$ cat config.mk
export PLATFORM = ihp-sg13g2
export DESIGN_NAME = id_ex_stage
export DESIGN_NICKNAME = d
export VERILOG_FILES = /design/src/rtl/id_ex_stage.sv
export SDC_FILE = /design/constraint.sdc
export NUM_CORES = 1
export LEC_CHECK = 0
export BUFFER_PORTS_ARGS = -buffer_cell sg13g2_buf_2
export CORE_ASPECT_RATIO = 0.5
export CORE_MARGIN = 24
export CORE_UTILIZATION = 44
export DETAILED_ROUTE_END_ITERATION = 8
export MAX_ROUTING_LAYER = Metal4
export PLACE_DENSITY_LB_ADDON = 0.25
export SLEW_MARGIN = 20
export SYNTH_ARGS = -nofsm -noshare
export SYNTH_HDL_FRONTEND = slang
export SYNTH_SLANG_ARGS = --single-unit
$ cat constraint.sdc
create_clock -name clk -period 1.3 [get_ports clk]
set_input_delay 0.26 -clock clk [delete_from_list [all_inputs] [get_ports clk]]
set_output_delay 0.26 -clock clk [all_outputs]
set_load 0.05 [all_outputs]
$ cat src/rtl/id_ex_stage.sv
// ID/EX pipeline register: captures operands and decoded control, detects
// load-use hazards against EX, and inserts bubbles on hazard or branch flush.
module id_ex_stage #(
   parameter int DATA_W = 16,
   parameter int REG_AW = 4,
   parameter int CNT_W  = 16
) (
   input  logic              clk,
   input  logic              rst,
   input  logic              stall_ext,
   input  logic              flush,
   input  logic              in_valid,
   input  logic [DATA_W-1:0] in_pc,
   input  logic [REG_AW-1:0] in_rs1,
   input  logic [REG_AW-1:0] in_rs2,
   input  logic              in_use_rs1,
   input  logic              in_use_rs2,
   input  logic [REG_AW-1:0] in_rd,
   input  logic              in_reg_write,
   input  logic              in_mem_read,
   input  logic              in_mem_write,
   input  logic [3:0]        in_alu_op,
   input  logic [DATA_W-1:0] in_imm,
   input  logic [DATA_W-1:0] src_data1,
   input  logic [DATA_W-1:0] src_data2,
   output logic              id_stall,
   output logic              ex_valid,
   output logic [DATA_W-1:0] ex_pc,
   output logic [DATA_W-1:0] ex_imm,
   output logic [DATA_W-1:0] ex_op1,
   output logic [DATA_W-1:0] ex_op2,
   output logic [REG_AW-1:0] ex_rs1,
   output logic [REG_AW-1:0] ex_rs2,
   output logic [REG_AW-1:0] ex_rd,
   output logic              ex_reg_write,
   output logic              ex_mem_read,
   output logic              ex_mem_write,
   output logic [3:0]        ex_alu_op,
   output logic [CNT_W-1:0]  bubble_count
);

   typedef struct packed {
      logic              valid;
      logic [DATA_W-1:0] pc;
      logic [DATA_W-1:0] imm;
      logic [DATA_W-1:0] op1;
      logic [DATA_W-1:0] op2;
      logic [REG_AW-1:0] rs1;
      logic [REG_AW-1:0] rs2;
      logic [REG_AW-1:0] rd;
      logic              regWrite;
      logic              memRead;
      logic              memWrite;
      logic [3:0]        aluOp;
   } exReg_t;

   exReg_t           exQ, exD;
   logic [CNT_W-1:0] bubbleCnt;
   logic             loadInEx, srcHit, hz, bubble;

   // A load in EX whose result is not available until MEM forces one bubble.
   assign loadInEx = exQ.valid & exQ.memRead & exQ.regWrite & (exQ.rd != '0);
   assign srcHit   = (in_use_rs1 & (in_rs1 == exQ.rd)) | (in_use_rs2 & (in_rs2 == exQ.rd));
   assign hz       = in_valid & loadInEx & srcHit;
   assign bubble   = flush | hz;
   assign id_stall = stall_ext | (hz & ~flush);

   always_comb begin
      exD          = '0;
      exD.valid    = in_valid;
      exD.pc       = in_pc;
      exD.imm      = in_imm;
      exD.op1      = src_data1;
      exD.op2      = src_data2;
      exD.rs1      = in_rs1;
      exD.rs2      = in_rs2;
      exD.rd       = in_rd;
      exD.regWrite = in_reg_write & in_valid;
      exD.memRead  = in_mem_read & in_valid;
      exD.memWrite = in_mem_write & in_valid;
      exD.aluOp    = in_alu_op;
   end

   always_ff @(posedge clk or negedge rst) begin
      if (!rst) begin
         exQ       <= '0;
         bubbleCnt <= '0;
      end else if (!stall_ext) begin
         exQ <= bubble ? '0 : exD;
         // Only load-use bubbles are counted; flush bubbles are not.
         if (hz && !flush && bubbleCnt != '1)
            bubbleCnt <= bubbleCnt + CNT_W'(1);
      end
   end

   assign ex_valid     = exQ.valid;
   assign ex_pc        = exQ.pc;
   assign ex_imm       = exQ.imm;
   assign ex_op1       = exQ.op1;
   assign ex_op2       = exQ.op2;
   assign ex_rs1       = exQ.rs1;
   assign ex_rs2       = exQ.rs2;
   assign ex_rd        = exQ.rd;
   assign ex_reg_write = exQ.regWrite;
   assign ex_mem_read  = exQ.memRead;
   assign ex_mem_write = exQ.memWrite;
   assign ex_alu_op    = exQ.aluOp;
   assign bubble_count = bubbleCnt;

endmodule

* After elaboration in Yosys (flattened, before gate mapping)
Cells that the tools add are included.
Storage, ports and cells: register bits 100, input port bits 90, word-level logic and storage cells 39
Cells by class: reduce and logical (&&, ||, !) cells 5, bitwise logic cells 16, add/subtract/negate cells 1, mux-type cells 1, eq/ne operators 3
Operators by type and width (number):
- two-way mux 84 bit | 1
- adder 16 x 1 -> 16 bit, second input constant | 1
- != test 16 bit, second input constant | 1
- bitwise AND 1 bit | 11
- equality test 4 bit | 2
- nonzero test 4 bit | 1
- OR 1 bit | 3
- logical AND 1 bit | 2
- NOT 1 bit | 2
- AND reduction 2 bit | 1
- zero test 1 bit | 1

* Depth between registers and ports, before layout
Gate-level depths: netlist of the first run.
depth after elaboration 8, gate-level depth with buffers 8, gate-level depth less buffers 5

* Least setup slack after synthesis of the first run
Ideal clock, no wire load.
kind flip-flop to output port, start reg exQ (netlist bit ex_reg_write), end out id_stall, arrival 1.404 ns, data required time 1.040 ns, cell stages (with the launch flop) 7, setup slack -0.364 ns, cells stage by stage dfrbpq_1 nand4_1 nor4_2 a22oi_1 buf_4 buf_16 o21ai_1
On the way: word-level cells in the longest chain between the ends 6
Ends and longest elaborated chain:
- start: declaration | RTL line 57 | exReg_t exQ, exD;
- start signal: assignment | RTL line 89 | exQ <= bubble ? '0 : exD;
- bitwise AND 1 bit (2 in series) | RTL line 62 | assign loadInEx = exQ.valid & exQ.memRead & exQ.regWrite & (exQ.rd != '0);
- bitwise AND 1 bit (2 in series) | RTL line 64 | assign hz = in_valid & loadInEx & srcHit;
- bitwise AND 1 bit | RTL line 66 | assign id_stall = stall_ext | (hz & ~flush);
- OR 1 bit | RTL line 66
- end: declaration | RTL line 26 | output logic id_stall,
No other way between the ends.

* Final worst setup path of the first run
Ends and elaborated chain as after synthesis.

==> results.toml, run 1 <==
[finish]
finalNonFillerCells = 649
num_antenna_cells = 0
fin_nets = 727
fill_cells = 734
multi_input_area_sq_um = 1910
syn2layout_area_growth_pct = 43.4
final_area_sq_um = 10700
fin_util = 0.669
ff_latch_area_sq_um = 4920
layout-drive-gt1-share = 0.413
final_common_cell = "buf_2"
final_cell_mix = "buf_2 (204), inv_1 (103), dfrbpq_1 (90)"

[critical_path]
crit_path_start_kind = "register"
crit_fanout = 3
worstSetupPathType = "register to output pin"
crit_required_ns = 1.04
worstSetupEndpointType = "output pin"
arrival_ns = 1.29

[timing]
min_period_ns = 1.55
hold_slack_ns = 0.139
rsz0062_at_grt = "true"
setup_slack_ns = -0.252
hold_violations = 0
fmax_ghz = 0.644
tightest_slew_ns = 0.265
setup_viol = 90
fin_tns_setup_ns = -7.32
slew_violations = 0
fin_crit_sh = 1.19
slew_headroom = 0.894
finClkSkew_ns = 0.00370
drv_fanout = 1

[floorplanning]
tapCellCount = 0
dieArea_sq_um = 32600
row_count = 23
fp.dieW_um = 232
core_region_area_sq_um = 16000
dieHeight_um = 140
pin_count = 191
start_util = 0.466

[routing]
vias = 3543
vias_per_cell = 5.46
drt_wl_total_mm = 18.9
drt-initial-drc-count = 222
drtAntennaViolNets = 0
routedWlPerCell_um = 29.2
first_pass_iters = 4
drcViolationCount = 0

[global_route]
use_metal2 = 0.217
use_metal3 = 0.100
grt_pass1_wl_mm = 27.4
grt_max_degree = 17
grt_busiest_layer = "Metal2"
grt_use_metal4 = 0
first_global_vias = 3712
antenna_found_initial = 0
grt-ovfl-total = 0
gr-usage-all-layers = 0.105

[pwr]
p_leak_nw = 422
power_density_nw_per_um2 = 761
ir_drop_uv = 11500

[clocking]
clk_latency_ns = 0.29
clockBufferDepth = 2
path_clk_slew_ns = 0.03
cts_made_buffers = 17
cts.sinks = 100
cts-root-buf = "buf_8"
cts_tree = "done"
cts_htree_levels = 4

[status]
status = "finished, violations left"
violations = "fanout limit, setup timing"

[placement]
gp_congestion = 0.676
placement.io_buffers = 190
place_inst = 607
hpwl_mm = 15.3
placedInstanceArea_sq_um = 9590

[logic_synthesis]
avgSynthCellArea_sq_um = 20.2
ys_types = 26
syn_nets = 460
synth-seq-cells = 100
syn_area_sq_um = 7480
yosys_warnings = 1
yosysSeqAreaShare = 0.656
syn_inst = 370

[run]
maxCapViolations = 0

[hold_path]
hold_class = "input port to register"
==> critical path, cell delays in order, from the launching register on <==
cell and delay [ns]:
dfrbpq_2 0.20, nand4_1 0.10, buf_2 0.11, nor4_2 0.17
a22oi_1 0.13, o21ai_1 0.14, buf_4 0.16
==> state kept, by name, summed over array words and instances, names as in the netlist <==
name          cells
bubble_count     16
ex_alu_op         4
ex_imm           16
ex_mem_read       1
ex_mem_write      1
ex_op1           16
ex_op2           16
ex_pc            16
ex_rd             4
ex_reg_write      1
ex_rs1            4
ex_rs2            4
ex_valid          1
==> power breakdown <==
part,switching (mW),internal [mW]
clock network,0.912,1.89
logic,0.591,0.312
registers,0.0662,4.38
total,1.57,6.58
==> path summary, 6_finish.rpt <==
check | startpoint | to | slack [ns] | cells past startpoint
max | ex_reg_write$_DFFE_PN0N_ | id_stall | -0.25 | 6
max in group asynchronous | rst | ex_op1[12]$_DFFE_PN0N_ | 0.56 | 4
max reg2reg | ex_rd[2]$_DFFE_PN0N_ | ex_reg_write$_DFFE_PN0N_ | -0.13 | 10
min reg2reg | bubble_count[3]$_DFFE_PN0P_ | bubble_count[3]$_DFFE_PN0P_ | 0.29 | 1
min in group asynchronous | rst | ex_pc[13]$_DFFE_PN0N_ | 0.21 | 1
min | in_mem_read | ex_mem_read$_DFFE_PN0N_ | 0.14 | 3
==> metrics by stage <==
step / power [mW] / worst slack (ns)
6_report: 8.15 / -0.252
5_1_grt: 8.40 / -0.319
4_1_cts: 8.22 / -0.244
3_5_place_dp: 5.37 / -0.181
3_3_place_gp: 5.36 / -0.155
2_1_floorplan: 4.97 / -0.282
==> timing repair <==
item	4_1_cts	5_1_grt
endpoints found under the hold margin	0	0
gates resized for setup	26	2
setup buffers	7	6
hold buffers	0	0
pin swaps	5	5
endpoints found under the setup margin	90	96
==> cell usage after synthesis, drive strengths merged <==
| library cell | instances | share of area |
|---|---|---|
| a221oi | 1 | 0.0019 |
| a22oi | 82 | 0.12 |
| and3 | 1 | 0.0017 |
| and4 | 3 | 0.0058 |
| buf | 22 | 0.034 |
| dfrbpq | 100 | 0.66 |
| inv | 91 | 0.066 |
| mux2 | 1 | 0.0024 |
| nand2 | 4 | 0.0039 |
| nand2b | 1 | 0.0012 |
| nand3 | 10 | 0.012 |
| nand4 | 3 | 0.0044 |
| nor2 | 2 | 0.0024 |
| nor3 | 8 | 0.0097 |
| nor4 | 11 | 0.025 |
| o21ai | 4 | 0.0049 |
| or2 | 2 | 0.0027 |
| or3 | 2 | 0.0039 |
| xnor2 | 4 | 0.0078 |
| xor2 | 18 | 0.035 |
==> cells by family after synthesis <==
group | after synthesis | share of synthesized area
buffers and inverters | 113 | 0.101
AND/OR/NAND/NOR | 47 | 0.0726
XOR/XNOR | 22 | 0.0427
flip-flops | 100 | 0.656
AO/OA/AOI/OAI | 87 | 0.126
multiplexers | 1 | 0.00243
==> layer usage <==
metal	wire, um	up-vias
Metal1	-	1880
Metal2	11600	1595
Metal3	6650	68
Metal4	650	0
Metal5	0	-
==> layout make-up <==
class | count | share of cell area
clock buffers | 19 | 0.0713
flip-flops and latches | 100 | 0.459
multi-input cells | 157 | 0.178
repair buffers | 270 | 0.239
clock inverters | 12 | 0.00609
inverters | 91 | 0.0462
(Power assumes the default switching activity.)
==> run 2: changes to the inputs <==
--- a/config.mk
+++ b/config.mk
@@ -7,7 +7,6 @@
 export LEC_CHECK = 0
 export BUFFER_PORTS_ARGS = -buffer_cell sg13g2_buf_2
 export CORE_ASPECT_RATIO = 0.5
-export CORE_MARGIN = 24
 export CORE_UTILIZATION = 44
 export DETAILED_ROUTE_END_ITERATION = 8
 export MAX_ROUTING_LAYER = Metal4
==> run 2 against run 1 <==
- the run still ends with fanout limit, setup timing unresolved
- first-iteration DRC count rose by 0.90%
- sequential share of layout area is 1.8 points lower
- total power is 1.3% higher
- wire length decreased by 4.6%
- maximum frequency increased by 1.8%
- design area increased by 4.1%
- highest routed layer unchanged
==> results.toml, run 2 (same netlist as run 1, synthesis figures left out) <==
[status]
status = "finished, violations left"
violations = "fanout limit, setup timing"

[finish]
layout-drive-gt1-share = 0.394
final_cell_mix = "buf_2 (197), inv_1 (103), dfrbpq_1 (89)"
multi_input_area_sq_um = 1850
ff_latch_area_sq_um = 4920
syn2layout_area_growth_pct = 49.2
fin_util = 0.669
fill_cells = 795
final_common_cell = "buf_2"
fin_nets = 739
final_area_sq_um = 11200
num_antenna_cells = 0

[timing]
slew_headroom = 0.899
finClkSkew_ns = 0.00702
fmax_ghz = 0.656
setup_viol = 60
min_period_ns = 1.52
rsz0062_at_grt = "true"
drv_fanout = 1
fin_crit_sh = 1.17
tightest_slew_ns = 0.253
hold_violations = 0
setup_slack_ns = -0.224
slew_violations = 0

[critical_path]
crit_fanout = 2
crit_path_start_kind = "register"
max_stage_delay_ns = 0.18
cpMaxStageDelayCell = "dfrbpq_2"
worstSetupEndpointType = "output pin"
worstSetupPathType = "register to output pin"
arrival_ns = 1.26
crit_required_ns = 1.04
crit_chain = "nand4_1, buf_2, nor4_2, a22oi_1, o21ai_1, buf_4"

[global_route]
grt_use_metal4 = 0
grt-ovfl-total = 0
antenna_found_initial = 0
use_metal2 = 0.241
gr-usage-all-layers = 0.118
use_metal3 = 0.114
grt_pass1_wl_mm = 26.7
first_global_vias = 3761
grt_busiest_layer = "Metal2"
grt_max_degree = 17

[routing]
routed-wl-metal3_mm = 6.58
vias_per_cell = 5.47
drt_wl_total_mm = 18.1
drt-metal2-wl_mm = 11.3
first_pass_iters = 4
drtAntennaViolNets = 0
drt-initial-drc-count = 224
routedWlPerCell_um = 27.3
vias = 3618
wl_metal4_um = 168
drcViolationCount = 0

[placement]
hpwl_mm = 14.3
post-place-ws_ns = -0.240
gp_congestion = 0.698
placedInstanceArea_sq_um = 9690
placement.io_buffers = 190

[clocking]
cts-root-buf = "buf_8"
cts_tree = "done"
clockBufferDepth = 2
path_clk_slew_ns = 0.03
cts_htree_levels = 4
clk_latency_ns = 0.30
cts_made_buffers = 17
cts.sinks = 100

[floorplanning]
dieHeight_um = 127
core_region_area_sq_um = 16700
pin_count = 191
dieArea_sq_um = 27900
fp.dieW_um = 219
row_count = 24
start_util = 0.448
tapCellCount = 0

[run]
maxCapViolations = 0

[pwr]
power_density_nw_per_um2 = 740
ir_drop_uv = 13200
p_leak_nw = 443

[hold_path]
hold_class = "input port to register"
run 2: timing repair:
item	CTS	global route
pin swaps	6	84
setup endpoints to repair	71	95
resized for setup	11	42
setup buffers	6	6
hold buffers	0	0
run 2: layout make-up:
cell class,count,area share
multi-input combinational,157,0.166
sequential,100,0.441
clock inverter,12,0.00586
inverter,91,0.0444
timing repair buffer,282,0.274
clock buffer,20,0.0691
run 2: report_power, final:
part,switching [mW],internal [mW]
registers,0.0707,4.39
clock network,0.933,1.89
logic,0.603,0.369
run 2: path summary, 6_finish.rpt:
path,end,from,depth (start not counted),slack (ns)
max in group asynchronous,ex_op2[2]$_DFFE_PN0N_,rst,3,0.68
min in group asynchronous,ex_imm[9]$_DFFE_PN0N_,rst,1,0.23
max reg2reg,bubble_count[1]$_DFFE_PN0P_,ex_valid$_DFFE_PN0N_,8,-0.13
max,id_stall,ex_valid$_DFFE_PN0N_,6,-0.22
min reg2reg,bubble_count[3]$_DFFE_PN0P_,bubble_count[3]$_DFFE_PN0P_,1,0.28
min,ex_mem_read$_DFFE_PN0N_,in_mem_read,3,0.14
run 2: worst max-delay path: cells and delay by family (launching register included):
family	cells	cell delay, ns
AO/OA/AOI/OAI	2	0.26
buffers and inverters	2	0.26
flip-flops	1	0.18
AND/OR/NAND/NOR	2	0.27
run 2: routing by layer:
layer	share of wire	up-vias
Metal2	0.63	1657
Metal3	0.36	51
Metal5	0	-
Metal4	0.0093	0
Metal1	-	1910
run 2: per-stage QoR:
step | power, mW | hold slack, ns | TNS [ns] | instances
2_1_floorplan | 4.97 | 0.348 | -0.282 | 370
3_3_place_gp | 5.36 | 0.276 | -7.32 | 617
3_5_place_dp | 5.37 | 0.279 | -11.98 | 619
4_1_cts | 8.23 | 0.121 | -1.91 | 657
5_1_grt | 8.50 | 0.129 | -12.22 | 662
6_report | 8.26 | 0.140 | -2.57 | 662
==> run 3: changes to the inputs <==
--- a/config.mk
+++ b/config.mk
@@ -7,7 +7,8 @@
 export LEC_CHECK = 0
 export BUFFER_PORTS_ARGS = -buffer_cell sg13g2_buf_2
 export CORE_ASPECT_RATIO = 0.5
-export CORE_UTILIZATION = 44
+export CORE_UTILIZATION = 45
+export CTS_BUF_LIST = sg13g2_buf_4
 export DETAILED_ROUTE_END_ITERATION = 8
 export MAX_ROUTING_LAYER = Metal4
 export PLACE_DENSITY_LB_ADDON = 0.25
==> run 3 against run 2 <==
- the flow still finishes with violations (fanout limit, setup timing)
- sequential share of layout area up 2.1 points
- maximum frequency down 1.2%
- sequential cell count unchanged
- critical path type unchanged
- largest cell class unchanged
==> results.toml, run 3 (same netlist as run 1, synthesis figures left out) <==
[status]
status = "finished, violations left"
violations = "fanout limit, setup timing"

[routing]
drt-initial-drc-count = 183
vias = 3549
routedWlPerCell_um = 26.8
drtAntennaViolNets = 0
vias_per_cell = 5.43
drcViolationCount = 0
first_pass_iters = 5
drt_wl_total_mm = 17.5

[run]
maxCapViolations = 0

[pwr]
p_leak_nw = 411
ir_drop_uv = 17400
report.power.total_mw = 6.60
power_density_nw_per_um2 = 620

[floorplanning]
core_region_area_sq_um = 15800
row_count = 23
tapCellCount = 0
dieHeight_um = 126
fp.dieW_um = 217
pin_count = 191
dieArea_sq_um = 27400
start_util = 0.473

[critical_path]
timing.rr.end = "ex_mem_read$_DFFE_PN0N_"
crit_required_ns = 1.04
r2r_cells = 11
worstSetupEndpointType = "output pin"
worstSetupPathType = "register to output pin"
ff2ff_setup_slack_ns = -0.10
arrival_ns = 1.28
crit_fanout = 4
crit_path_start_kind = "register"
r2r_start = "ex_rd[0]$_DFFE_PN0N_"

[timing]
tightest_slew_ns = 0.276
hold_slack_ns = 0.144
fin_crit_sh = 1.19
fmax_ghz = 0.648
rsz0062_at_grt = "true"
finClkSkew_ns = 0.00831
setup_viol = 67
hold_violations = 0
slew_headroom = 0.890
setup_slack_ns = -0.242
drv_fanout = 1
slew_violations = 0
min_period_ns = 1.54
fin_tns_setup_ns = -3.62

[hold_path]
min_to = "ex_reg_write$_DFFE_PN0N_"
whs_path_depth = 3
hold_path_startpoint = "in_reg_write"
hold_class = "input port to register"

[global_route]
grt_max_degree = 17
grt-ovfl-total = 0
gr-usage-all-layers = 0.115
first_global_vias = 3719
antenna_found_initial = 0
grt_pass1_wl_mm = 25.7

[clocking]
cts_tree = "done"
cts-root-buf = "buf_4"
cts.sinks = 100
clockBufferDepth = 2
cts_htree_levels = 4
path_clk_slew_ns = 0.06
cts_made_buffers = 17
clk_latency_ns = 0.29
cts_hold_buf = 0

[finish]
layout-drive-gt1-share = 0.405
finalNonFillerCells = 654
num_antenna_cells = 0
fin_nets = 731
syn2layout_area_growth_pct = 42.3
final_common_cell = "buf_2"
final_area_sq_um = 10600
final_cell_mix = "buf_2 (197), inv_1 (106), dfrbpq_1 (88)"

[placement]
place_inst = 612
gp_congestion = 0.678
placement.io_buffers = 190
hpwl_mm = 14.0
placedInstanceArea_sq_um = 9610
==> run 3: per-layer routing <==
metal | wire, um | GRT usage | vias to the layer above
Metal4 | 161 | 0 | 0
Metal5 | 0 | - | -
Metal2 | 10800 | 0.234 | 1633
Metal1 | - | - | 1886
Metal3 | 6550 | 0.112 | 30
==> run 3: how the worst max path moves through the flow <==
stage                              from                            to  cells after the start
5_1_grt            ex_rd[1]$_DFFE_PN0N_                      id_stall                      6
6_report           ex_rd[1]$_DFFE_PN0N_                      id_stall                      6
3_3_place_gp                   in_valid  bubble_count[12]$_DFFE_PN0P_                      8
3_5_place_dp                   in_valid  bubble_count[12]$_DFFE_PN0P_                      8
4_1_cts            ex_valid$_DFFE_PN0N_                      id_stall                      6
2_1_floorplan  ex_reg_write$_DFFE_PN0N_                      id_stall                      6
==> run 3: cell type report <==
| type | instances | area, sq um |
|---|---|---|
| clock inverters | 15 | 81.6 |
| fillers | 737 | 5180 |
| flip-flops and latches | 100 | 4920 |
| inverters | 91 | 495 |
| clock buffers | 17 | 247 |
| multi-input cells | 157 | 1860 |
| repair buffers | 274 | 3040 |
==> run 3: power by group <==
group	switching [mW]	internal, mW	total [mW]
clock	0.680	0.514	1.19
combinational	0.598	0.372	0.970
sequential	0.0679	4.36	4.43
total	1.35	5.25	6.60
==> run 3: metrics by stage <==
step / util / setup WS (ns)
final: 0.673 / -0.242
after global routing: 0.673 / -0.346
after CTS: 0.633 / -0.258
after detailed placement: 0.607 / -0.198
after global placement: 0.607 / -0.173
after floorplan: - / -0.282
==> run 3: repair_timing <==
item	4_1_cts	5_1_grt
gates resized for setup	11	43
setup buffers	4	8
endpoints found under the setup margin	83	97
pin swaps	4	87
==> run 3: critical path, cell delays in order (launching register included) <==
cell and delay [ns]:
dfrbpq_2 0.20, buf_2 0.10, xor2_1 0.10, nor3_1 0.16
a22oi_1 0.14, o21ai_1 0.13, buf_4 0.16
